### src/rtl/trap_ctrl_pkg.sv
// Shared definitions for the machine-mode trap sequencer: mcause codes,
// mstatus bit positions, mtvec mode encodings and FSM state encodings.
package trap_ctrl_pkg;

    // mcause exception / interrupt codes
    localparam int M_SOFT  = 3;
    localparam int M_TIMER = 7;
    localparam int M_EXT   = 11;
    localparam int ECALL_M = 11;
    localparam int ILLEGAL = 2;

    // mstatus bit positions
    localparam int MSTATUS_MIE    = 3;
    localparam int MSTATUS_MPIE   = 7;
    localparam int MSTATUS_MPP_LO = 11;
    localparam int MSTATUS_MPP_HI = 12;

    // mie / mip bit positions
    localparam int MIP_MSIP = 3;
    localparam int MIP_MTIP = 7;
    localparam int MIP_MEIP = 11;

    // mtvec mode encodings (modes 10 and 11 behave as direct)
    localparam logic [1:0] MTVEC_DIRECT   = 2'b00;
    localparam logic [1:0] MTVEC_VECTORED = 2'b01;

    // Trap sequencer states
    typedef enum logic [1:0] {
        ST_IDLE  = 2'd0,
        ST_ENTER = 2'd1,
        ST_EXIT  = 2'd2,
        ST_REDIR = 2'd3
    } trap_state_e;

endpackage

### src/rtl/trap_irq_arb.sv
// Machine interrupt arbiter: optional 2-flop synchronizer on the raw lines,
// masking by mie, and fixed-priority selection (ext > soft > timer).
// Optional feature macro: TRAP_CTRL_IRQ_SYNC_EN (synchronizer present).
module trap_irq_arb
    import trap_ctrl_pkg::*;
#(
    parameter int XLEN    = 64,
    parameter int ECODE_W = 4
) (
`ifdef TRAP_CTRL_IRQ_SYNC_EN
    input  logic               clk,
    input  logic               rst,
`endif
    input  logic               irq_ext,
    input  logic               irq_soft,
    input  logic               irq_timer,
    input  logic [XLEN-1:0]    mie,
    input  logic               glb_mie,
    input  logic               commit_valid,
    input  logic               excp_req,
    input  logic               mret_req,
    output logic [XLEN-1:0]    mip_pend,
    output logic               irq_take,
    output logic [ECODE_W-1:0] irq_code
);

    // lines = {ext, timer, soft}
    logic [2:0] lines;

`ifdef TRAP_CTRL_IRQ_SYNC_EN
    logic [2:0] sync_q1;
    logic [2:0] sync_q2;

    // Two-stage synchronizer for the asynchronous interrupt lines
    always_ff @(posedge clk or posedge rst) begin
        if (rst) begin
            sync_q1 <= '0;
            sync_q2 <= '0;
        end else begin
            sync_q1 <= {irq_ext, irq_timer, irq_soft};
            sync_q2 <= sync_q1;
        end
    end

    assign lines = sync_q2;
`else
    assign lines = {irq_ext, irq_timer, irq_soft};
`endif

    logic [XLEN-1:0] line_vec;

    // Place the raw lines at their mip positions, then mask with mie
    always_comb begin
        line_vec           = '0;
        line_vec[MIP_MEIP] = lines[2];
        line_vec[MIP_MTIP] = lines[1];
        line_vec[MIP_MSIP] = lines[0];
    end

    assign mip_pend = line_vec & mie;

    // An interrupt only steals a clean commit slot with global MIE set
    assign irq_take = glb_mie && commit_valid && !excp_req && !mret_req &&
                      (mip_pend[MIP_MEIP] || mip_pend[MIP_MSIP] || mip_pend[MIP_MTIP]);

    // Fixed priority: external, then software, then timer
    always_comb begin
        irq_code = ECODE_W'(M_TIMER);
        if (mip_pend[MIP_MEIP])
            irq_code = ECODE_W'(M_EXT);
        else if (mip_pend[MIP_MSIP])
            irq_code = ECODE_W'(M_SOFT);
    end

endmodule

### src/rtl/trap_ctrl.sv
// Machine-mode trap sequencer: arbitrates exceptions, interrupts and mret at
// commit, drives the CSR trap-entry/exit update bus, and redirects fetch over
// a valid/ready handshake while stalling the pipeline via trap_busy.
// Optional feature macro: TRAP_CTRL_IRQ_SYNC_EN (synchronize irq_* lines).
module trap_ctrl
    import trap_ctrl_pkg::*;
#(
    parameter int XLEN    = 64,
    parameter int ECODE_W = 4
) (
    input  logic               clk,
    input  logic               rst,
    input  logic               commit_valid,
    input  logic [XLEN-1:0]    commit_pc,
    input  logic [XLEN-1:0]    next_pc,
    input  logic               excp_req,
    input  logic [ECODE_W-1:0] excp_cause,
    input  logic [XLEN-1:0]    excp_tval,
    input  logic               mret_req,
    input  logic               irq_ext,
    input  logic               irq_soft,
    input  logic               irq_timer,
    input  logic [XLEN-1:0]    mstatus_rd_data,
    input  logic [XLEN-1:0]    mie_rd_data,
    input  logic [XLEN-1:0]    mtvec_rd_data,
    input  logic [XLEN-1:0]    mepc_rd_data,
    output logic               excp_enter,
    output logic               excp_exit,
    output logic [XLEN-1:0]    mstatus_wr_data,
    output logic [XLEN-1:0]    mepc_wr_data,
    output logic [XLEN-1:0]    mcause_wr_data,
    output logic [XLEN-1:0]    mtval_wr_data,
    output logic [XLEN-1:0]    mip_pend,
    output logic               redirect_valid,
    output logic [XLEN-1:0]    redirect_pc,
    input  logic               redirect_ready,
    output logic               trap_busy
);

    trap_state_e state, state_nxt;

    logic               irq_take;
    logic [ECODE_W-1:0] irq_code;

    logic [ECODE_W-1:0] cap_cause;
    logic               cap_int;
    logic [XLEN-1:0]    cap_epc;
    logic [XLEN-1:0]    cap_tval;
    logic [XLEN-1:0]    redir_q;

    logic [XLEN-1:0]    enter_mstatus;
    logic [XLEN-1:0]    exit_mstatus;
    logic [XLEN-1:0]    mtvec_base;
    logic [XLEN-1:0]    enter_target;

    logic excp_win;
    logic mret_win;

    trap_irq_arb #(
        .XLEN    (XLEN),
        .ECODE_W (ECODE_W)
    ) u_irq_arb (
`ifdef TRAP_CTRL_IRQ_SYNC_EN
        .clk          (clk),
        .rst          (rst),
`endif
        .irq_ext      (irq_ext),
        .irq_soft     (irq_soft),
        .irq_timer    (irq_timer),
        .mie          (mie_rd_data),
        .glb_mie      (mstatus_rd_data[MSTATUS_MIE]),
        .commit_valid (commit_valid),
        .excp_req     (excp_req),
        .mret_req     (mret_req),
        .mip_pend     (mip_pend),
        .irq_take     (irq_take),
        .irq_code     (irq_code)
    );

    assign excp_win = commit_valid && excp_req;
    assign mret_win = commit_valid && mret_req;

    // mstatus images for trap entry and mret
    always_comb begin
        enter_mstatus                                = mstatus_rd_data;
        enter_mstatus[MSTATUS_MPIE]                  = mstatus_rd_data[MSTATUS_MIE];
        enter_mstatus[MSTATUS_MIE]                   = 1'b0;
        enter_mstatus[MSTATUS_MPP_HI:MSTATUS_MPP_LO] = 2'b11;

        exit_mstatus                                 = mstatus_rd_data;
        exit_mstatus[MSTATUS_MIE]                    = mstatus_rd_data[MSTATUS_MPIE];
        exit_mstatus[MSTATUS_MPIE]                   = 1'b1;
        exit_mstatus[MSTATUS_MPP_HI:MSTATUS_MPP_LO]  = 2'b11;
    end

    // Handler address: vectored mode offsets interrupts only
    always_comb begin
        mtvec_base   = mtvec_rd_data & ~XLEN'(3);
        enter_target = mtvec_base;
        if (mtvec_rd_data[1:0] == MTVEC_VECTORED && cap_int)
            enter_target = mtvec_base + (XLEN'(cap_cause) << 2);
    end

    // State register
    always_ff @(posedge clk or posedge rst) begin
        if (rst)
            state <= ST_IDLE;
        else
            state <= state_nxt;
    end

    // Next-state and update-bus / redirect outputs
    always_comb begin
        state_nxt       = state;
        excp_enter      = 1'b0;
        excp_exit       = 1'b0;
        mstatus_wr_data = '0;
        mepc_wr_data    = '0;
        mcause_wr_data  = '0;
        mtval_wr_data   = '0;
        redirect_valid  = 1'b0;
        trap_busy       = (state != ST_IDLE);
        case (state)
            ST_IDLE: begin
                if (excp_win || irq_take)
                    state_nxt = ST_ENTER;
                else if (mret_win)
                    state_nxt = ST_EXIT;
            end
            ST_ENTER: begin
                excp_enter      = 1'b1;
                mstatus_wr_data = enter_mstatus;
                mepc_wr_data    = cap_epc & ~XLEN'(3);
                mcause_wr_data  = {cap_int, {(XLEN-1){1'b0}}} | XLEN'(cap_cause);
                mtval_wr_data   = cap_tval;
                state_nxt       = ST_REDIR;
            end
            ST_EXIT: begin
                excp_exit       = 1'b1;
                mstatus_wr_data = exit_mstatus;
                state_nxt       = ST_REDIR;
            end
            ST_REDIR: begin
                redirect_valid = 1'b1;
                if (redirect_ready)
                    state_nxt = ST_IDLE;
            end
            default: state_nxt = ST_IDLE;
        endcase
    end

    // Capture the winning request; exceptions beat interrupts
    always_ff @(posedge clk or posedge rst) begin
        if (rst) begin
            cap_cause <= '0;
            cap_int   <= 1'b0;
            cap_epc   <= '0;
            cap_tval  <= '0;
        end else if (state == ST_IDLE) begin
            if (excp_win) begin
                cap_cause <= excp_cause;
                cap_int   <= 1'b0;
                cap_epc   <= commit_pc;
                cap_tval  <= excp_tval;
            end else if (irq_take) begin
                cap_cause <= irq_code;
                cap_int   <= 1'b1;
                cap_epc   <= next_pc;
                cap_tval  <= '0;
            end
        end
    end

    // Redirect target is latched in the strobe cycle and held through REDIR
    always_ff @(posedge clk or posedge rst) begin
        if (rst)
            redir_q <= '0;
        else if (state == ST_ENTER)
            redir_q <= enter_target;
        else if (state == ST_EXIT)
            redir_q <= mepc_rd_data;
    end

    assign redirect_pc = redir_q;

endmodule

### config.mk
export PLATFORM = asap7
export DESIGN_NAME = trap_ctrl
export DESIGN_NICKNAME = d
export VERILOG_FILES = /design/src/rtl/trap_ctrl_pkg.sv /design/src/rtl/trap_irq_arb.sv /design/src/rtl/trap_ctrl.sv
export SDC_FILE = /design/constraint.sdc
export NUM_CORES = 1
export LEC_CHECK = 0
export ABC_AREA = 1
export BUFFER_PORTS_ARGS = -buffer_cell BUFx2_ASAP7_75t_R
export CELL_PAD_IN_SITES_DETAIL_PLACEMENT = 1
export CELL_PAD_IN_SITES_GLOBAL_PLACEMENT = 1
export CORE_AREA = 1.2 1.2 28.1 28.3
export CORNER = BC
export DETAILED_ROUTE_END_ITERATION = 8
export DIE_AREA = 0 0 29.3 29.5
export GPL_TIMING_DRIVEN = 0
export PLACE_DENSITY = 0.79
export SYNTH_ARGS = -nofsm -noshare
export SYNTH_HDL_FRONTEND = slang
export SYNTH_HIERARCHICAL = 1
export SYNTH_MINIMUM_KEEP_SIZE = 0
export SYNTH_SLANG_ARGS = --single-unit
export TNS_END_PERCENT = 50
### constraint.sdc
# times in ps, capacitances in fF
create_clock -name clk -period 560 [get_ports clk]
set_clock_uncertainty 5 [all_clocks]
set_input_delay 168 -clock clk [delete_from_list [all_inputs] [get_ports clk]]
set_output_delay 168 -clock clk [all_outputs]
set_load 0.5 [all_outputs]
==> results.cfg, run 1 <==
[run_status]
status = finished clean

[pwr]
seqPwrFrac_pct = 30.2
p_sw_mw = 1.40
power_density_mw_per_mm2 = 12300
p_clk_share_pct = 16.9
ir_worst_vdd_uv = 3760
leakagePower_nw = 145
swShare_pct = 39.4
p_total_mw = 3.55
internal-power_mw = 2.15
p_comb_share_pct = 52.9

[routing]
drtPass1Iterations = 4
via_count = 19500
wl_m2_um = 2820
wl_m4_um = 1160
wirelength_um = 8420
drtIter0Drc = 259
drc_errors = 0
drt.antenna.violating_nets = 0
routed.top_layer = M5
wire_per_inst_um = 2.83
via_per_inst = 6.55
dr_wl_m3_um = 3840

[global_route]
track_usage_pct = 11.3
grt-ovfl-total = 0
grt_pass1_wl_um = 11900
grt_max_degree = 55
first_global_vias = 19100

[die]
die_y_um = 29.5
initial_core_util_pct = 29.2
design.core.area_um2 = 717
ios = 849
row_count = 99
fp.dieW_um = 29.3
die_area_um2 = 864

[synth]
post_synth_fa_ha_maj_area_fraction_pct = 0.0975
async_flop_share_pct = 100
synth_comb_area_leader = simple AND/OR/NAND/NOR gates
syn_inst = 1717
synth_area_per_cell_um2 = 0.122
synthTopCellsByArea = DFFASRHQNx1, NOR2x1, BUFx2, AO22x1, AO21x1
synth_seq_cells = 197
synth-simple-area-share_pct = 29.1
ys_warn_count = 33
ys_types = 44
synth_top_cell_by_area = DFFASRHQNx1
synth_top_area_share_pct = 35.7
synthXorXnorAreaFrac_pct = 2.88
synth_most_common_cell = INVx1
syn_area_um2 = 209
synth.yosys.seq_area_share_pct = 35.7
synth_compound_area_share_pct = 19.2
ys.flop_type = DFFASRHQNx1
synth_commonest_cells = INVx1, BUFx2, DFFASRHQNx1, NOR2x1, AO21x1

[worst_setup_path]
end_kind = primary output
critical_path_class = reg2out
reg2reg_setup_slack_ps = 255
cp-endpoint = mstatus_wr_data[41]
arrival_ps = 348
crit_fanout = 10
reg2reg_to = redirect_pc[42]
start_kind = register
r2r_start = cap_cause[0]
reg2regPathDepth = 12
startpoint = state[0]
required_ps = 387

[cells_and_area]
multiInputGateArea_um2 = 107
postLayoutCellArea_um2 = 289
drive_gt1_share_pct = 40.0
register_area_um2 = 74.7
nNetsFinal = 3176
utilization_pct = 40.3
n_antenna_cell = 0
syn2layout_area_growth_pct = 38.0
n_fill_cell = 4923

[clocking]
cts_max_path_buffers = 2
hold_buffers = 0
numCtsBuffers = 17
cts_setup_buffers = 0
clkSinkCount = 197
post_cts_resized = 0
cts_tree = done
ctsRootBufferMaster = BUFx8
clk_pin_slew_ps = 14
clock_latency_ps = 84
h-tree-depth = 4

[placement]
io_buffers = 658
dpl.hpwl_um = 7230
postPlaceCellArea_um2 = 279
routabilityCongestion = 0.608

[sta]
holdWs_ps = 33.1
fin_crit_ps = 521
setup_violations = 0
slew_headroom_pct = 46.9
min_period_over_period_pct = 93.1
fmax_ghz = 1.92
slew_viol_final = 0
rsz0062_at_grt = false
tightest_slew_ps = 170
hold_viol_final = 0

[hold_path]
min_path_type = reg2reg

[flow_run]
maxCapViolations = 0
## layout by cell type (no fill, tap or decap), types with 4 or more instances in the layout
master,n
AND3x1,170
AO22x1,116
TIELOx1,122
NAND2x1,102
NAND2x2,4
NOR2x2,7
NOR2x1,188
INVx2,6
INVx1,222
INVx4,4
DFFASRHQNx1,197
TIEHIx1,199
NOR3x1,16
XOR2x1,5
BUFx2,880
AND2x2,103
BUFx16f,19
XNOR2x2,14
CKINVDCx6p67,5
OA21x2,7
AND4x1,23
XOR2x2,17
AO21x1,171
OAI21x1,45
BUFx3,4
NAND3x1,22
AOI21x1,24
## metal layers
metal,up-vias,global-route usage [%]
M1,7127,-
M2,10400,22.0
M3,1532,22.5
M4,468,6.65
M5,0,4.75
M6,0,0
M7,-,0
## cell type report
class	instances	area share, %
flip-flops and latches	197	25.8
repair buffers	661	16.9
clock inverters	15	1.47
well taps	248	2.50
multi-input cells	1056	37.2
inverters	232	3.59
plain buffers	228	5.81
clock buffers	17	1.84
tie cells	321	4.86
## worst max-delay path: stages (launching register included)
cell	delay [ps]
DFFASRHQNx1	58
INVx1	34
NOR2x1	28
NOR2x1	14
BUFx2	29
INVx1	28
BUFx2	31
AND2x2	22
BUFx2	14
## kinds of logic after synthesis
family / after synthesis
buffers and inverters: 460
DFF: 197
other: 4
adders and majority gates: 1
AOI/OAI and AO/OA: 372
and+or+nand+nor: 646
xor gates and xnor gates: 37
## worst min-delay path by stage
stage                          from         endpoint  slack [ps]  cells past startpoint
floorplan           redirect_pc[34]  redirect_pc[34]          32                      1
global placement    redirect_pc[34]  redirect_pc[34]          33                      1
detailed placement  redirect_pc[34]  redirect_pc[34]          33                      1
CTS                 redirect_pc[34]  redirect_pc[34]          33                      1
global route        redirect_pc[34]  redirect_pc[34]          35                      1
finish              redirect_pc[34]  redirect_pc[34]          33                      1
## power groups by stage
stage	sequential (mW)	combinational [mW]	clock, mW
floorplan	1.08	1.25	0
global placement	1.10	1.86	0
detailed placement	1.09	1.89	0
CTS	1.08	1.90	0.599
global route	1.09	1.98	0.625
finish	1.07	1.88	0.600
## state kept, by name, summed over array words and instances, names as in the netlist
signal and cells:
cap_cause 4, cap_epc 62, cap_int 1, cap_tval 64
redirect_pc 64, state 2
## per-stage QoR
stage	TNS, ps	cells	setup WS (ps)
2_1_floorplan	0	2034	14.6
3_3_place_gp	-20748	2940	-140
3_5_place_dp	0	2943	112
4_1_cts	0	2975	40.7
5_1_grt	0	2975	13.5
6_report	0	2975	38.7
Note: power is estimated with default switching activity, not from simulation.
==> inputs of run 2 (changes only) <==
--- a/config.mk
+++ b/config.mk
@@ -9,12 +9,13 @@
 export BUFFER_PORTS_ARGS = -buffer_cell BUFx2_ASAP7_75t_R
 export CELL_PAD_IN_SITES_DETAIL_PLACEMENT = 1
 export CELL_PAD_IN_SITES_GLOBAL_PLACEMENT = 1
-export CORE_AREA = 1.2 1.2 28.1 28.3
+export CORE_AREA = 1.2 1.2 27.7 27.9
 export CORNER = BC
+export CTS_BUF_LIST = BUFx8_ASAP7_75t_R
 export DETAILED_ROUTE_END_ITERATION = 8
-export DIE_AREA = 0 0 29.3 29.5
+export DIE_AREA = 0 0 28.9 29.1
 export GPL_TIMING_DRIVEN = 0
-export PLACE_DENSITY = 0.79
+export PLACE_DENSITY = 0.81
 export SYNTH_ARGS = -nofsm -noshare
 export SYNTH_HDL_FRONTEND = slang
 export SYNTH_HIERARCHICAL = 1
==> run 2 against run 1 <==
Sequential cell count did not move. Sequential power about the same. Sequential share of layout area grew 0.30 points. Register-to-register slack gained 16 ps. Non-clock buffer count is the same. Design area down 1.2%. Total power decreased by 5.7%. Critical path depth is the same. Largest power group unchanged.
==> results.cfg, run 2 (synthesis results as in run 1) <==
[run_status]
status = finished clean

[sta]
rsz0062_at_grt = false
fmax_ghz = 1.98
slew_headroom_pct = 54.6
timing.final.ws_setup_ps = 54.3
hold_viol_final = 0
setup_violations = 0
tightest_slew_ps = 145
fin_crit_ps = 506
min_period_over_period_pct = 90.3
slew_viol_final = 0

[global_route]
grt_pass1_wl_um = 12000
first_global_vias = 19000
grt_max_degree = 55
track_usage_pct = 11.7
grt-ovfl-total = 0

[routing]
drtPass1Iterations = 4
wire_per_inst_um = 2.85
via_per_inst = 6.59
via_count = 19600
drc_errors = 0
dr_wl_m3_um = 3840
wl_m2_um = 2840
wl_m4_um = 1170
wirelength_um = 8470
drt.antenna.violating_nets = 0
drtIter0Drc = 318

[die]
design.core.area_um2 = 699
ios = 849
fp.dieW_um = 28.9
die_y_um = 29.1
initial_core_util_pct = 30.0
row_count = 98
die_area_um2 = 841

[placement]
dpl.hpwl_um = 7230
postPlaceCellArea_um2 = 279
pre_cts_ws_ps = 117
routabilityCongestion = 0.644
io_buffers = 658

[worst_setup_path]
end_kind = primary output
cp_common_cell = BUFx2
crit_fanout = 11
arrival_ps = 333
critical_path_class = reg2out
required_ps = 387
crit_chain = INVx1 > NOR2x1 > NOR2x1 > BUFx2 > INVx1 > BUFx2 > AND2x2 > BUFx2
start_kind = register
crit_path_top_delay_cell = DFFASRHQNx1
critical_path.max_stage_delay_ps = 59
cpLargestDelayFamily = buffers and inverters
worst-path-buf-inv = 5

[flow_run]
maxCapViolations = 0

[cells_and_area]
nNetsFinal = 3176
mostFrequentLayoutCell = BUFx2
layout_common_cells = BUFx2, INVx1, TIEHIx1, DFFASRHQNx1, NOR2x1
postLayoutCellArea_um2 = 286
drive_gt1_share_pct = 40.0
n_antenna_cell = 0
syn2layout_area_growth_pct = 36.4

[clocking]
clkSinkCount = 197
cts_tree = done
h-tree-depth = 4
hold_buffers = 0
cts_setup_buffers = 0
clk_pin_slew_ps = 18
post_cts_resized = 0
cts_max_path_buffers = 2
ctsRootBufferMaster = BUFx8
numCtsBuffers = 17
clock_latency_ps = 66

[pwr]
swShare_pct = 40.4
p_total_mw = 3.34
power_density_mw_per_mm2 = 11700
p_comb_share_pct = 56.1
leakagePower_nw = 142
p_sw_mw = 1.35
ir_worst_vdd_uv = 3100
p_clk_share_pct = 11.8
seqPwrFrac_pct = 32.0
internal-power_mw = 1.99

[hold_path]
min_path_type = reg2reg
run 2: changes by cell type in the layout (fill, tap and decap cells not counted), moves of 2 or more:
| cell | before | now |
|---|---|---|
| BUFx8 | 1 | 17 |
| BUFx16f | 19 | 3 |
| CKINVDCx8 | 3 | 1 |
| CKINVDCx10 | 2 | 0 |
run 2: stage by stage:
| stage | instances | hold WS, ps | setup TNS (ps) | utilization [%] |
|---|---|---|---|---|
| 2_1_floorplan | 2034 | 31.8 | 0 | - |
| 3_3_place_gp | 2938 | 33.2 | -20584 | 39.8 |
| 3_5_place_dp | 2941 | 33.2 | 0 | 40.0 |
| 4_1_cts | 2973 | 33.4 | 0 | 40.9 |
| 5_1_grt | 2973 | 34.7 | 0 | 40.9 |
| 6_report | 2973 | 33.1 | 0 | 40.9 |
run 2: worst paths after layout:
path                                      start             endpoint  slack, ps  cells past startpoint
worst max-delay path                   state[0]  mstatus_wr_data[55]         54                      8
worst min-delay path            redirect_pc[34]      redirect_pc[34]         33                      1
worst max register to register     cap_cause[0]      redirect_pc[18]        271                     12
worst min register to register  redirect_pc[34]      redirect_pc[34]         33                      1
max in group asynchronous                   rst          cap_epc[50]        289                      4
min in group asynchronous                   rst         cap_tval[36]        126                      2
run 2: per-layer routing:
layer | global-route usage (%) | vias up | part of all wire [%]
M1 | - | 7127 | -
M2 | 23.1 | 10500 | 33
M3 | 22.7 | 1561 | 45
M4 | 6.25 | 444 | 14
M5 | 5.58 | 6 | 7.4
M6 | 0 | 0 | 0
M7 | 0 | - | 0
run 2: power groups by stage:
stage	Combinational (mW)	Sequential [mW]	Clock [mW]
floorplan	1.25	1.08	0
global placement	1.86	1.09	0
detailed placement	1.88	1.09	0
CTS	1.89	1.07	0.400
global route	1.98	1.08	0.418
finish	1.88	1.07	0.395
run 2: layout make-up:
class	count	area [um2]
Inverter	232	10.4
Fill cell	4791	413
Buffer	228	16.8
Tie cell	321	14.0
Multi-Input combinational cell	1056	107
Clock buffer	17	2.97
Timing Repair Buffer	661	48.9
Tap cell	246	7.17
Clock inverter	15	3.30
Sequential cell	197	74.7
==> inputs of run 3 (changes only) <==
--- a/config.mk
+++ b/config.mk
@@ -15,10 +15,8 @@
 export DETAILED_ROUTE_END_ITERATION = 8
 export DIE_AREA = 0 0 28.9 29.1
 export GPL_TIMING_DRIVEN = 0
-export PLACE_DENSITY = 0.81
+export PLACE_DENSITY = 0.8
 export SYNTH_ARGS = -nofsm -noshare
 export SYNTH_HDL_FRONTEND = slang
-export SYNTH_HIERARCHICAL = 1
-export SYNTH_MINIMUM_KEEP_SIZE = 0
 export SYNTH_SLANG_ARGS = --single-unit
 export TNS_END_PERCENT = 50
==> run 3 against run 2 <==
Total power decreased by 3.8%. Cell count fell by 2.3%. Worst hold slack gained 1.8 ps. Sequential power shrank 4%. Largest cell class unchanged.
==> results.cfg, run 3 <==
[worst_setup_path]
end_kind = primary output
cp_common_cell = BUFx2
crit_fanout = 10
start_kind = register
required_ps = 387
crit_chain = BUFx2 > INVx2 > NOR2x1 > INVx1 > BUFx2 > BUFx2 > NOR2x1 > BUFx2
crit_path_top_delay_cell = BUFx2
critical_path_class = reg2out
critical_path.max_stage_delay_ps = 39
arrival_ps = 307

[cells_and_area]
drive_gt1_share_pct = 40.4
n_antenna_cell = 0
nNetsFinal = 3108
layout_common_cells = BUFx2, INVx1, DFFASRHQNx1, TIEHIx1, NOR2x1
mostFrequentLayoutCell = BUFx2
syn2layout_area_growth_pct = 37.6
n_fill_cell = 4762

[pwr]
power_density_mw_per_mm2 = 11500
ir_worst_vdd_uv = 3170
p_total_mw = 3.22
leakagePower_nw = 140

[die]
die_y_um = 29.1
row_count = 98
design.core.area_um2 = 699
die_area_um2 = 841
fp.dieW_um = 28.9
ios = 849
initial_core_util_pct = 29.1

[placement]
dpl.hpwl_um = 6870
routabilityCongestion = 0.593
io_buffers = 658

[clocking]
post_cts_resized = 0
hold_buffers = 0
clock_latency_ps = 57
cts_setup_buffers = 0
clk_pin_slew_ps = 17
h-tree-depth = 4
cts_tree = done
ctsRootBufferMaster = BUFx8
cts_max_path_buffers = 2
numCtsBuffers = 17
clkSinkCount = 197

[sta]
fin_crit_ps = 480
min_period_over_period_pct = 85.8
slew_viol_final = 0
fmax_ghz = 2.08
slew_headroom_pct = 49.9
rsz0062_at_grt = false
hold_viol_final = 0
tightest_slew_ps = 160
holdWs_ps = 34.9
setup_violations = 0

[routing]
via_per_inst = 6.63
drtPass1Iterations = 4
drt.antenna.violating_nets = 0
wire_per_inst_um = 2.77
wirelength_um = 8040
drtIter0Drc = 277
via_count = 19300
drc_errors = 0

[synth]
synth_most_common_cell = BUFx2
synth_top_area_share_pct = 36.7
synth_commonest_cells = BUFx2, INVx1, DFFASRHQNx1, NOR2x1, AND3x1
synth_seq_cells = 197
ys_types = 43
ys_warn_count = 1
syn_inst = 1649
synthTopCellsByArea = DFFASRHQNx1, NOR2x1, AND3x1, AO22x1, AO21x1
synth_top_cell_by_area = DFFASRHQNx1
syn_area_um2 = 203
ys.flop_type = DFFASRHQNx1
synth.yosys.seq_area_share_pct = 36.7
async_flop_share_pct = 100
synth_area_per_cell_um2 = 0.123

[global_route]
first_global_vias = 18700
track_usage_pct = 11.1
grt-ovfl-total = 0
grt_max_degree = 58
grt_pass1_wl_um = 11500

[run_status]
status = finished clean

[hold_path]
min_path_type = reg2reg

[flow_run]
maxCapViolations = 0
run 3: cell count changes after synthesis, moves of 6 or more:
cell     delta
AND3x1     +10
AND4x1      +8
AOI21x1     -6
BUFx2      -15
INVx1      -25
NAND2x1    -14
NOR3x1     -11
OAI21x1     -9
XOR2x2      +6
run 3: critical path: cells and delay by family (launching register included):
family	cells	cell delay, ps
flops	1	39
buf+inv	6	167
simple gates	2	39
run 3: kinds of logic (layout without fill, tap and decap cells):
group | Yosys count | after routing | synth area share [%]
AND/OR/NAND/NOR | 620 | 620 | 28.0
buffers and inverters | 430 | 1123 | 12.9
AO/OA/AOI/OAI | 358 | 358 | 19.1
flip-flops | 197 | 197 | 36.7
XOR/XNOR | 41 | 41 | 3.26
other | 2 | 319 | 0.0430
adder cells (fa/ha/maj) | 1 | 1 | 0.100
run 3: path summary, 6_finish.rpt:
check | start | endpoint | slack [ps] | cells past startpoint
max reg2reg | cap_cause[0] | redirect_pc[46] | 273 | 11
min | redirect_pc[19] | redirect_pc[19] | 35 | 1
min reg2reg | redirect_pc[19] | redirect_pc[19] | 35 | 1
min in group asynchronous | rst | cap_tval[40] | 126 | 2
max | state[1] | mepc_wr_data[27] | 80 | 8
max in group asynchronous | rst | redirect_pc[61] | 263 | 4
run 3: power breakdown:
part | switching (mW) | internal, mW
clock | 0.237 | 0.164
combinational | 0.912 | 0.871
sequential | 0.144 | 0.887
total | 1.29 | 1.92
run 3: layer usage:
| layer | wire, um | GRT usage, % | part of all wire (%) |
|---|---|---|---|
| M5 | 634 | 5.29 | 7.9 |
| M7 | 1 | 0 | 0.012 |
| M6 | 0 | 0 | 0 |
| M4 | 1060 | 5.51 | 13 |
| M3 | 3620 | 21.5 | 45 |
| M2 | 2730 | 22.5 | 34 |
run 3: cell type report:
cell class	instances	area, um2	share of cell area [%]
Buffer	223	17.0	6.07
Clock buffer	17	2.97	1.06
Clock inverter	15	3.47	1.24
Inverter	207	9.24	3.30
Multi-Input combinational cell	1020	102	36.6
Sequential cell	197	74.7	26.7
Tap cell	246	7.17	2.56
Tie cell	319	14.0	4.99
Timing Repair Buffer	661	48.9	17.5
run 3: through the flow:
step                      utilization [%]  std cells  instance area (um2)  setup TNS, ps  setup slack, ps
after floorplan                         -       1966                  217              0             14.6
after global placement               39.0       2870                  272         -20569             -134
after detailed placement             39.1       2873                  273              0              131
after CTS                            40.1       2905                  280              0             64.0
after global routing                 40.1       2905                  280              0             54.5
final                                40.1       2905                  280              0             79.6
